===== src/rtl/eth_stream_arbiter.sv =====
// Round-robin, burst-locked arbiter sharing one AXI-Stream egress among capture taps.
// A watchdog frees the egress when the owning tap stalls mid-burst.
module eth_stream_arbiter #(
   parameter int unsigned NUM_SRC    = 5,
   parameter int unsigned DATA_WIDTH = 128,
   parameter int unsigned TIMEOUT    = 1024,
   parameter int unsigned CNT_WIDTH  = 32
) (
   input  logic                          clk,
   input  logic                          reset,
   input  logic [NUM_SRC-1:0]            src_valid,
   input  logic [NUM_SRC-1:0]            src_in_progress,
   input  logic [NUM_SRC-1:0]            src_last,
   input  logic [NUM_SRC*DATA_WIDTH-1:0] src_data,
   output logic [NUM_SRC-1:0]            src_ready,
   output logic [DATA_WIDTH-1:0]         m_axis_tdata,
   output logic                          m_axis_tvalid,
   output logic                          m_axis_tlast,
   input  logic                          m_axis_tready,
   output logic [$clog2(NUM_SRC)-1:0]    grant_id,
   output logic                          busy,
   output logic                          timeout_pulse,
   output logic [CNT_WIDTH-1:0]          burst_count,
   output logic [CNT_WIDTH-1:0]          timeout_count
);

   localparam int unsigned   IW       = $clog2(NUM_SRC);
   localparam int unsigned   WW       = $clog2(TIMEOUT);
   localparam logic [WW-1:0] WDOG_MAX = WW'(TIMEOUT - 1);
   localparam logic [IW-1:0] LAST_IDX = IW'(NUM_SRC - 1);

   typedef enum logic {S_IDLE, S_LOCKED} state_t;

   state_t                r_state;
   logic [NUM_SRC-1:0]    r_grant;
   logic [IW-1:0]         r_gidx;
   logic [IW-1:0]         r_rr_ptr;
   logic [WW-1:0]         r_wdog;
   logic [CNT_WIDTH-1:0]  r_burst_cnt;
   logic [CNT_WIDTH-1:0]  r_tmo_cnt;

   logic                  w_busy;
   logic                  w_valid_g;
   logic                  w_last_g;
   logic                  w_inprog_g;
   logic                  w_xfer;
   logic                  w_done;
   logic                  w_abandon;
   logic                  w_timeout;
   logic                  w_release;
   logic [DATA_WIDTH-1:0] w_data_g;
   logic [IW-1:0]         w_rr_next;
   logic                  w_arb_found;
   logic [IW-1:0]         w_arb_idx;
   logic [IW:0]           w_cand;
   logic [IW-1:0]         w_cand_idx;

   // Owner's signals selected by the one-hot grant; grant is zero while idle.
   assign w_busy     = (r_state == S_LOCKED);
   assign w_valid_g  = |(src_valid & r_grant);
   assign w_last_g   = |(src_last & r_grant);
   assign w_inprog_g = |(src_in_progress & r_grant);
   assign w_xfer     = w_valid_g & m_axis_tready;
   assign w_done     = w_xfer & w_last_g;
   assign w_abandon  = w_busy & ~w_inprog_g & ~w_valid_g;
   assign w_timeout  = w_busy & ~w_xfer & ~w_abandon & (r_wdog == WDOG_MAX);
   assign w_release  = w_done | w_abandon | w_timeout;
   assign w_rr_next  = (r_gidx == LAST_IDX) ? '0 : r_gidx + IW'(1);

   always_comb begin
      w_data_g = '0;
      for (int i = 0; i < NUM_SRC; i++) begin
         if (r_grant[i]) w_data_g = w_data_g | src_data[i*DATA_WIDTH +: DATA_WIDTH];
      end
   end

   // First requester at or after the round-robin pointer, wrapping past the last tap.
   always_comb begin
      w_arb_found = 1'b0;
      w_arb_idx   = '0;
      w_cand      = '0;
      w_cand_idx  = '0;
      for (int k = 0; k < NUM_SRC; k++) begin
         w_cand = {1'b0, r_rr_ptr} + (IW+1)'(k);
         if (w_cand >= (IW+1)'(NUM_SRC)) w_cand = w_cand - (IW+1)'(NUM_SRC);
         w_cand_idx = w_cand[IW-1:0];
         if (!w_arb_found && src_valid[w_cand_idx]) begin
            w_arb_found = 1'b1;
            w_arb_idx   = w_cand_idx;
         end
      end
   end

   always_ff @(posedge clk) begin
      if (reset) begin
         r_state     <= S_IDLE;
         r_grant     <= '0;
         r_gidx      <= '0;
         r_rr_ptr    <= '0;
         r_wdog      <= '0;
         r_burst_cnt <= '0;
         r_tmo_cnt   <= '0;
      end else begin
         case (r_state)
            S_IDLE: begin
               if (w_arb_found) begin
                  r_state <= S_LOCKED;
                  r_grant <= NUM_SRC'(1) << w_arb_idx;
                  r_gidx  <= w_arb_idx;
                  r_wdog  <= '0;
               end
            end
            S_LOCKED: begin
               if (w_release) begin
                  r_state  <= S_IDLE;
                  r_grant  <= '0;
                  r_rr_ptr <= w_rr_next;
                  r_wdog   <= '0;
               end else if (w_xfer) begin
                  r_wdog <= '0;
               end else begin
                  r_wdog <= r_wdog + WW'(1);
               end
               if (w_done && !(&r_burst_cnt)) r_burst_cnt <= r_burst_cnt + CNT_WIDTH'(1);
               if (w_timeout && !(&r_tmo_cnt)) r_tmo_cnt <= r_tmo_cnt + CNT_WIDTH'(1);
            end
            default: begin
               r_state <= S_IDLE;
               r_grant <= '0;
            end
         endcase
      end
   end

   assign src_ready     = r_grant & {NUM_SRC{m_axis_tready}};
   assign m_axis_tvalid = w_valid_g;
   assign m_axis_tdata  = w_valid_g ? w_data_g : '0;
   assign m_axis_tlast  = w_valid_g & w_last_g;
   assign grant_id      = r_gidx;
   assign busy          = w_busy;
   assign timeout_pulse = w_timeout;
   assign burst_count   = r_burst_cnt;
   assign timeout_count = r_tmo_cnt;

endmodule


===== config.mk =====
export PLATFORM = asap7
export DESIGN_NAME = eth_stream_arbiter
export DESIGN_NICKNAME = d
export VERILOG_FILES = /design/src/rtl/eth_stream_arbiter.sv
export SDC_FILE = /design/constraint.sdc
export NUM_CORES = 1
export LEC_CHECK = 0
export BUFFER_PORTS_ARGS = -buffer_cell BUFx2_ASAP7_75t_R
export CAP_MARGIN = 10
export CORE_AREA = 1 1 28.4 28.6
export CORNER = BC
export DETAILED_ROUTE_END_ITERATION = 16
export DIE_AREA = 0 0 29.4 29.6
export HOLD_SLACK_MARGIN = 6.0
export SLEW_MARGIN = 20
export SYNTH_ARGS = -nofsm -noshare
export SYNTH_HDL_FRONTEND = slang
export SYNTH_SLANG_ARGS = --single-unit

===== constraint.sdc =====
# times in ps, capacitances in fF
create_clock -name clk -period 330 [get_ports clk]
set_clock_uncertainty 5 [all_clocks]
set_input_delay 0 -clock clk [delete_from_list [all_inputs] [get_ports clk]]
set_output_delay 0 -clock clk [all_outputs]
set_load 0.5 [all_outputs]

==> results of run 1 <==
## layout make-up
class | instances | share of cell area (%)
multi-input combinational | 778 | 46.3
timing repair buffer | 904 | 34.1
sequential | 86 | 12.5
tap | 253 | 3.67
inverter | 98 | 2.18
clock buffer | 13 | 1.15
clock inverter | 2 | 0.0726
## metrics by stage
| stage | cells | setup WS [ps] | instance area [um^2] | hold WS, ps | power [uW] |
|---|---|---|---|---|---|
| finish | 2134 | 5.80 | 201 | 10.1 | 3080 |
| global route | 2134 | 1.31 | 201 | 9.60 | 3160 |
| CTS | 2124 | 7.52 | 198 | 7.58 | 3010 |
| detailed placement | 2105 | 5.83 | 195 | 25.8 | 2690 |
| global placement | 2105 | 6.11 | 195 | 26.7 | 2670 |
| floorplan | 1070 | 4.05 | 130 | -0.166 | 2060 |
## path summary, 6_finish.rpt
check,start,end,slack [ps],depth (start not counted)
setup / recovery,r_wdog[2],timeout_count[30],6,9
hold / removal,src_valid[3],grant_id[0],10,5
setup reg to reg,r_wdog[2],timeout_count[30],6,9
hold reg to reg,timeout_count[31],timeout_count[31],34,1
## layout by cell type, fill, tap and decap left out, drive strengths merged, types with 28 or more instances in the layout
master	count
AND2	39
NAND2	39
AND3	53
AO222	128
OA21	145
DFFHQN	86
OR3	44
AO22	129
INV	100
BUF	917
OR2	28
## cells by family (layout without fill, tap and decap cells)
| kind of cell | count (synthesis) | after routing | synth area share (%) |
|---|---|---|---|
| and+or+nand+nor | 254 | 254 | 17.9 |
| DFF | 86 | 86 | 19.3 |
| AOI/OAI and AO/OA | 503 | 503 | 50.9 |
| buffers and inverters | 206 | 1017 | 9.34 |
| xor gates and xnor gates | 21 | 21 | 2.60 |
## flip-flops by register name (all words and copies together), names as in the netlist
name,flops
r_grant,5
busy,1
r_rr_ptr,3
grant_id,3
burst_count,32
r_wdog,10
timeout_count,32
## power by group
part	internal (uW)	switching, uW
Clock	185	144
Sequential	434	19.6
Combinational	1190	1110
Total	1810	1270
## per-layer routing
metal | share of wire (%) | global-route usage [%]
M3 | 35 | 18.9
M7 | 0.072 | 0
M2 | 30 | 23.5
M5 | 13 | 9.45
M4 | 20 | 11.0
M6 | 1.0 | 1.24
## worst max-delay path, cell delays in order, from the launching register on
cell and delay [ps]:
DFFHQNx1 38, OR3x2 32, OR5x1 38, OR2x2 24, OR3x2 27, OR5x1 44, OR4x2 41, OR5x1 36
XNOR2x1 19, AND2x4 14
## repair_timing
action / in CTS / in global routing
gates resized for setup: 0 / 1
hold buffers: 4 / 0
hold endpoints to repair: 12 / 0
setup endpoints to repair: 0 / 58
==> flow_summary.json, run 1 <==
{
  "fmax_ghz": 3.08,
  "timing.final.crit_share_pct": 98.2,
  "cts-root-buf": "BUFx8",
  "critical_path.max_fanout": 6,
  "post-dp-hpwl_um": 8460,
  "power_density_nw_per_um2": 15300,
  "power.leakage_uw": 0.134,
  "m2Wirelength_um": 2940,
  "htree_levels": 3,
  "path_clk_slew_ps": 13,
  "initial_core_util_pct": 17.5,
  "final_nets": 2535,
  "drtAntennaViolNets": 0,
  "first_pass_iters": 4,
  "hold_class": "in -> reg",
  "drt_wl_total_um": 9770,
  "multi_input_area_um2": 93.0,
  "fin_crit_ps": 324,
  "n_fill_cell": 3514,
  "synth_area_um2": 130,
  "synth_ff_type": "DFFHQNx1",
  "cts_sinks": 86,
  "hold_viol": 0,
  "avgRoutedWirePerCell_um": 4.58,
  "grt_pass1_wl_um": 12300,
  "synthMostInstantiatedCell": "OA21x2",
  "yosysTopAreaCellShare_pct": 19.3,
  "critPathLaunchType": "register",
  "synthTopCellsByArea": "DFFHQNx1 (19%), AO222x2 (17%), AO22x1 (13%), OA21x2 (11%), BUFx2 (6.0%)",
  "rows": 101,
  "synth.largest_area_cell": "DFFHQNx1",
  "grt.total_usage_pct": 12.5,
  "dieHeight_um": 29.6,
  "finalMaxSlewViolations": 0,
  "synth_common_cells": "OA21x2 (145), AO22x1 (129), AO222x2 (128), BUFx2 (108), INVx1 (98)",
  "cts_tree": "done",
  "ys_ff_latch": 86,
  "antenna_cells": 0,
  "netlist-cell-type-count": 35,
  "place_congestion": 0.760,
  "setup_tns_ps": 0,
  "clk_path_buf_depth": 2,
  "die_area_um2": 870,
  "maxCapViolCount": 0,
  "core-area_um2": 745,
  "fp.dieW_um": 29.4,
  "critPathKind": "reg -> reg",
  "drt_iter0_drc": 435,
  "grt_start_max_net_pins": 131,
  "regArea_um2": 25.1,
  "vias": 17300,
  "dr_wl_m3_um": 3420,
  "viasPerCell": 8.10,
  "port_buffers": 861,
  "timing.critical_path.to_type": "register",
  "status": "finished, final reports clean",
  "final_util_pct": 26.9,
  "area_growth_syn_to_layout_pct": 54.2,
  "yosysSeqAreaShare_pct": 19.3,
  "synthArstFlopShare_pct": 0,
  "tightestPinTransition_ps": 279,
  "ys_warn_count": 1,
  "arrival_ps": 357,
  "m4_length_um": 1980,
  "ir_worst_vdd_mv": 4.83,
  "synthesis.nets": 1728,
  "netlist_instances": 1070,
  "relSlewSlack_pct": 12.8,
  "rsz0062_at_grt": "no",
  "io_pins": 862,
  "drive_above_1_share_pct": 69.8,
  "avgSynthCellArea_um2": 0.122,
  "drc": 0,
  "cts_setup_buffers": 0,
  "globalRouteOverflowTotal": 0,
  "setup_viol": 0,
  "numCtsBuffers": 9,
  "clk_latency_ps": 42,
  "grt_pass1_vias": 15600,
  "required_ps": 363
}
No activity file was read; power rests on OpenSTA's default activity.
==> run 2: changes to the inputs <==
CELL_PAD_IN_SITES_DETAIL_PLACEMENT = 0   (was not set)
CELL_PAD_IN_SITES_GLOBAL_PLACEMENT = 1   (was not set)
PLACE_DENSITY_LB_ADDON = 0.1   (was not set)
==> flow_summary.json, run 2 (same netlist as run 1, synthesis figures left out) <==
{
  "maxCapViolCount": 0,
  "p_clk_share_pct": 12.0,
  "drt_wl_total_um": 9620,
  "die_area_um2": 870,
  "cts_tree": "done",
  "core-area_um2": 745,
  "relSlewSlack_pct": 21.7,
  "hold_start": "src_valid[3]",
  "critPathTopFamily": "compound AO/OA/AOI/OAI gates",
  "critPathLaunchType": "register",
  "stdcell_count": 2132,
  "pwr-share-comb_pct": 73.2,
  "drive_above_1_share_pct": 69.9,
  "io_pins": 862,
  "drtAntennaViolNets": 0,
  "hold_viol": 0,
  "cts_setup_buffers": 0,
  "crit_buf_inv": 4,
  "place_congestion": 0.637,
  "grt_pass1_wl_um": 12200,
  "critPathKind": "reg -> out",
  "grt_pass1_vias": 14700,
  "mostFrequentLayoutCells": "BUFx2 (865), OA21x2 (145), AO22x1 (129)",
  "clk_path_buf_depth": 2,
  "timing.final.crit_share_pct": 105,
  "path_clk_slew_ps": 13,
  "initial_core_util_pct": 17.5,
  "required_ps": 325,
  "timing.critical_path.to_type": "output port",
  "port_buffers": 861,
  "finalMaxSlewViolations": 0,
  "power.leakage_uw": 0.134,
  "fin_crit_ps": 348,
  "fp.dieW_um": 29.4,
  "post-dp-hpwl_um": 8200,
  "first_pass_iters": 4,
  "status": "finished with violations",
  "drt_iter0_drc": 444,
  "switching_share_pct": 41.0,
  "arrival_ps": 343,
  "critical_path.max_fanout": 93,
  "cts-root-buf": "BUFx8",
  "hold_slack_ps": 11.3,
  "setup_viol": 38,
  "power_density_nw_per_um2": 15300,
  "cts_sinks": 86,
  "avgRoutedWirePerCell_um": 4.51,
  "crit_path_top_delay_cell": "AO222x2",
  "max_stage_delay_ps": 69,
  "p_sw_uw": 1260,
  "n_fill_cell": 3712,
  "cp-startpoint": "r_grant[3]",
  "final_nets": 2532,
  "htree_levels": 3,
  "layout_commonest_cell": "BUFx2",
  "grt_start_max_net_pins": 131,
  "rows": 101,
  "globalRouteOverflowTotal": 0,
  "r2r-start": "r_wdog[2]",
  "numCtsBuffers": 9,
  "dp_cells": 2111,
  "fmax_ghz": 2.88,
  "clk_latency_ps": 43,
  "ir_worst_vdd_mv": 5.17,
  "viasPerCell": 7.84,
  "p_seq_share_pct": 14.9,
  "dieHeight_um": 29.6,
  "vias": 16700,
  "tightestPinTransition_ps": 251,
  "grt.total_usage_pct": 12.5,
  "drc": 0,
  "rsz0062_at_grt": "no",
  "violations": "setup timing",
  "p_int_uw": 1810,
  "crit_chain": "INVx2 > BUFx6f > BUFx16f > AO222x2 > OA21x2 > BUFx2",
  "antenna_cells": 0,
  "setup_slack_ps": -17.5,
  "hold_class": "in -> reg",
  "area_growth_syn_to_layout_pct": 53.9
}
## run 2: cell count changes in the layout (fill, tap and decap cells not counted), moves of 2 or more
cell     change
INVx3        -2
BUFx16f      -2
INVx2        +2
BUFx8        -3
INVx1        -2
BUFx6f       +4
INVx5        +2
## run 2: area by class of cell
class | count | area [um^2] | area share (%)
Multi-Input combinational cell | 778 | 93.0 | 46.4
Timing Repair Buffer | 901 | 67.7 | 33.8
Sequential cell | 86 | 25.1 | 12.5
Tap cell | 253 | 7.38 | 3.68
Inverter | 98 | 4.40 | 2.20
Clock buffer | 14 | 2.60 | 1.30
Clock inverter | 2 | 0.204 | 0.102
## run 2: worst reg2reg max path, stage delays in order, from the launching register on
cell      delay [ps]
DFFHQNx1          39
OR3x2             27
OR5x1             36
OR2x2             23
OR3x2             29
OR5x1             45
OR4x2             42
OR5x1             37
XNOR2x1           19
AND2x4            14
## run 2: layer usage
metal	track usage (%)	vias to the layer above	wire, um	share of wire (%)
M4	9.57	569	1620	17
M5	9.20	8	1230	13
M7	0	-	0	0
M1	-	5856	-	-
M2	26.7	8668	3530	37
M3	17.8	1615	3240	34
M6	0.0212	2	1	0.010
## run 2: per-stage QoR
| step | power (uW) | setup TNS [ps] | setup slack [ps] | utilization, % | area, um^2 |
|---|---|---|---|---|---|
| finish | 3070 | -341 | -17.5 | 26.9 | 200 |
| global route | 3160 | 0 | 1.38 | 26.9 | 200 |
| CTS | 3040 | 0 | 9.67 | 26.8 | 200 |
| detailed placement | 2680 | 0 | 10.7 | 26.4 | 197 |
| global placement | 2730 | 0 | 12.3 | 26.3 | 196 |
| floorplan | 2060 | 0 | 4.05 | - | 130 |
## run 2: power by group through the flow
stage	logic (uW)	clock network, uW	registers, uW
2_1_floorplan	1590	0	464
3_3_place_gp	2260	0	469
3_5_place_dp	2210	0	469
4_1_cts	2210	374	456
5_1_grt	2320	386	458
6_report	2240	367	457
## run 2: worst paths after layout
check / to / slack, ps / cells after the start
hold / removal: grant_id[0] / 11 / 5
setup reg to reg: timeout_count[30] / 10 / 9
hold reg to reg: timeout_count[12] / 35 / 1
setup / recovery: m_axis_tdata[91] / -18 / 6
## run 2: timing repair
action	in CTS	in global routing
setup endpoints to repair	0	45
hold endpoints to repair	12	0
resized for setup	0	2
hold buffers	4	0
==> run 3: changes to the inputs <==
ABC_AREA = 1   (was not set)
CORE_AREA = 1 1 28.6 28.8   (was 1 1 28.4 28.6)
DIE_AREA = 0 0 29.6 29.8   (was 0 0 29.4 29.6)
==> flow_summary.json, run 3 <==
{
  "status": "finished, final reports clean",
  "layout_commonest_cell": "BUFx2",
  "r2r-start": "r_rr_ptr[0]",
  "timing.critical_path.to_type": "output port",
  "finalMaxSlewViolations": 0,
  "power_density_nw_per_um2": 13000,
  "synth_common_cells": "AO22x1 (258), OA21x2 (164), AO21x1 (162), INVx1 (124), BUFx2 (96)",
  "synthesis.nets": 1983,
  "dp_cells": 2361,
  "synth_compound_area_share_pct": 52.8,
  "hold_class": "in -> reg",
  "antenna_cells": 0,
  "synthTopCellsByArea": "AO22x1 (23%), DFFHQNx1 (17%), OA21x2 (11%), AO21x1 (9.5%), BUFx2 (4.7%)",
  "cts_tree": "done",
  "synthXorXnorAreaFrac_pct": 1.84,
  "clk_path_buf_depth": 2,
  "netlist-cell-type-count": 37,
  "fin_crit_ps": 324,
  "fmax_ghz": 3.09,
  "final_util_pct": 28.8,
  "arrival_ps": 319,
  "reg2reg_to": "r_grant[0]",
  "ys_ff_latch": 86,
  "grt_pass1_vias": 15900,
  "cts_sinks": 86,
  "initial_core_util_pct": 19.6,
  "relSlewSlack_pct": 43.2,
  "setup_tns_ps": 0,
  "synth_fa_ha_area_share_pct": 0,
  "critPathLaunchType": "register",
  "yosysSeqAreaShare_pct": 16.9,
  "maxCapViolCount": 0,
  "cts-root-buf": "BUFx8",
  "die_area_um2": 882,
  "critPathKind": "reg -> out",
  "drt_iter0_drc": 267,
  "avgRoutedWirePerCell_um": 4.00,
  "drc": 0,
  "min_to": "r_wdog[2]",
  "path_clk_slew_ps": 14,
  "rows": 102,
  "grt.total_usage_pct": 12.2,
  "synth.largest_area_cell": "AO22x1",
  "drtAntennaViolNets": 0,
  "setup_viol": 0,
  "hold_viol": 0,
  "io_pins": 862,
  "avgSynthCellArea_um2": 0.112,
  "place_congestion": 0.647,
  "viasPerCell": 7.57,
  "synth_area_um2": 149,
  "port_buffers": 861,
  "ys_warn_count": 1,
  "stdcell_count": 2389,
  "core-area_um2": 758,
  "yosys.area_share.simple_pct": 18.9,
  "numCtsBuffers": 9,
  "power.leakage_uw": 0.142,
  "required_ps": 325,
  "mostFrequentLayoutCells": "BUFx2 (868), AO22x1 (257), OA21x2 (164)",
  "synthArstFlopShare_pct": 0,
  "ff2ff_path_depth": 15,
  "htree_levels": 3,
  "clk_latency_ps": 45,
  "netlist_instances": 1325,
  "hold_slack_ps": 15.5,
  "vias": 18100,
  "synthMostInstantiatedCell": "AO22x1",
  "ir_worst_vdd_mv": 3.99,
  "grt_start_max_net_pins": 130,
  "timing.final.crit_share_pct": 98.0,
  "drive_above_1_share_pct": 54.8,
  "area_growth_syn_to_layout_pct": 47.3,
  "final_nets": 2786,
  "synth_comb_area_leader": "compound AO/OA/AOI/OAI gates",
  "drt_wl_total_um": 9560,
  "whs_path_depth": 5,
  "rrSetupSlack_ps": 18,
  "synth_ff_type": "DFFHQNx1",
  "yosysTopAreaCellShare_pct": 22.8,
  "grt_pass1_wl_um": 12300,
  "fp.dieW_um": 29.6,
  "critical_path.max_fanout": 92,
  "dieHeight_um": 29.8,
  "first_pass_iters": 3,
  "rsz0062_at_grt": "no",
  "cts_setup_buffers": 0,
  "post-dp-hpwl_um": 8030,
  "hold_start": "reset",
  "tightestPinTransition_ps": 182,
  "globalRouteOverflowTotal": 0
}
==> run 3: metrics by stage <==
step	setup slack, ps	power, uW	area, um^2
2_1_floorplan	45.4	1960	149
3_3_place_gp	23.1	2460	213
3_5_place_dp	23.7	2460	213
4_1_cts	19.3	2820	217
5_1_grt	4.10	2950	219
6_report	6.50	2850	219
==> run 3: where the power goes <==
part | switching (uW) | internal (uW)
Combinational | 1090 | 936
Sequential | 28.1 | 431
Clock | 157 | 204
==> run 3: worst max-delay path, cell delays in order, from the launching register on <==
cell and delay, ps:
DFFHQNx1 45, INVx2 14, BUFx6f 20, BUFx16f 30, AO22x2 40, AO21x1 22, OA21x2 19, BUFx2 14
==> run 3: final cells by class <==
cell class | count | area, um^2
clock buffers | 14 | 2.51
clock inverters | 2 | 0.423
fillers | 3892 | 540
inverters | 133 | 6.09
multi-input cells | 1000 | 109
flip-flops and latches | 86 | 25.1
well taps | 256 | 7.46
repair buffers | 898 | 68.1
==> run 3: what timing repair did <==
action,in CTS,in global routing
gates resized for setup,0,4
setup endpoints to repair,0,67
hold buffers,4,1
hold endpoints to repair,28,2
==> run 3: cell families (layout without fill, tap and decap cells) <==
logic type                Yosys count  count (layout)
AOI/OAI and AO/OA                 696             696
xor gates and xnor gates           17              17
buffers and inverters             239            1047
DFF                                86              86
and+or+nand+nor                   287             287
==> run 3: layer usage <==
metal | global-route usage, % | wire [um] | vias up
M1 | - | - | 6411
M2 | 25.4 | 3430 | 9427
M3 | 18.3 | 3320 | 1621
M4 | 9.50 | 1630 | 597
M5 | 8.63 | 1170 | 12
M6 | 0 | 0 | 8
M7 | 0 | 0 | -
==> run 3: worst max path at each step <==
stage                     depth (start not counted)         from           endpoint  slack [ps]
after floorplan                                  14    r_wdog[0]  timeout_count[23]          45
after global placement                           12  r_rr_ptr[0]          r_wdog[3]          23
after detailed placement                         12  r_rr_ptr[0]          r_wdog[3]          24
after CTS                                        15  r_rr_ptr[0]         r_grant[0]          19
after global routing                              9   r_grant[2]   m_axis_tdata[96]           4
final                                             7   r_grant[0]   m_axis_tdata[10]           6
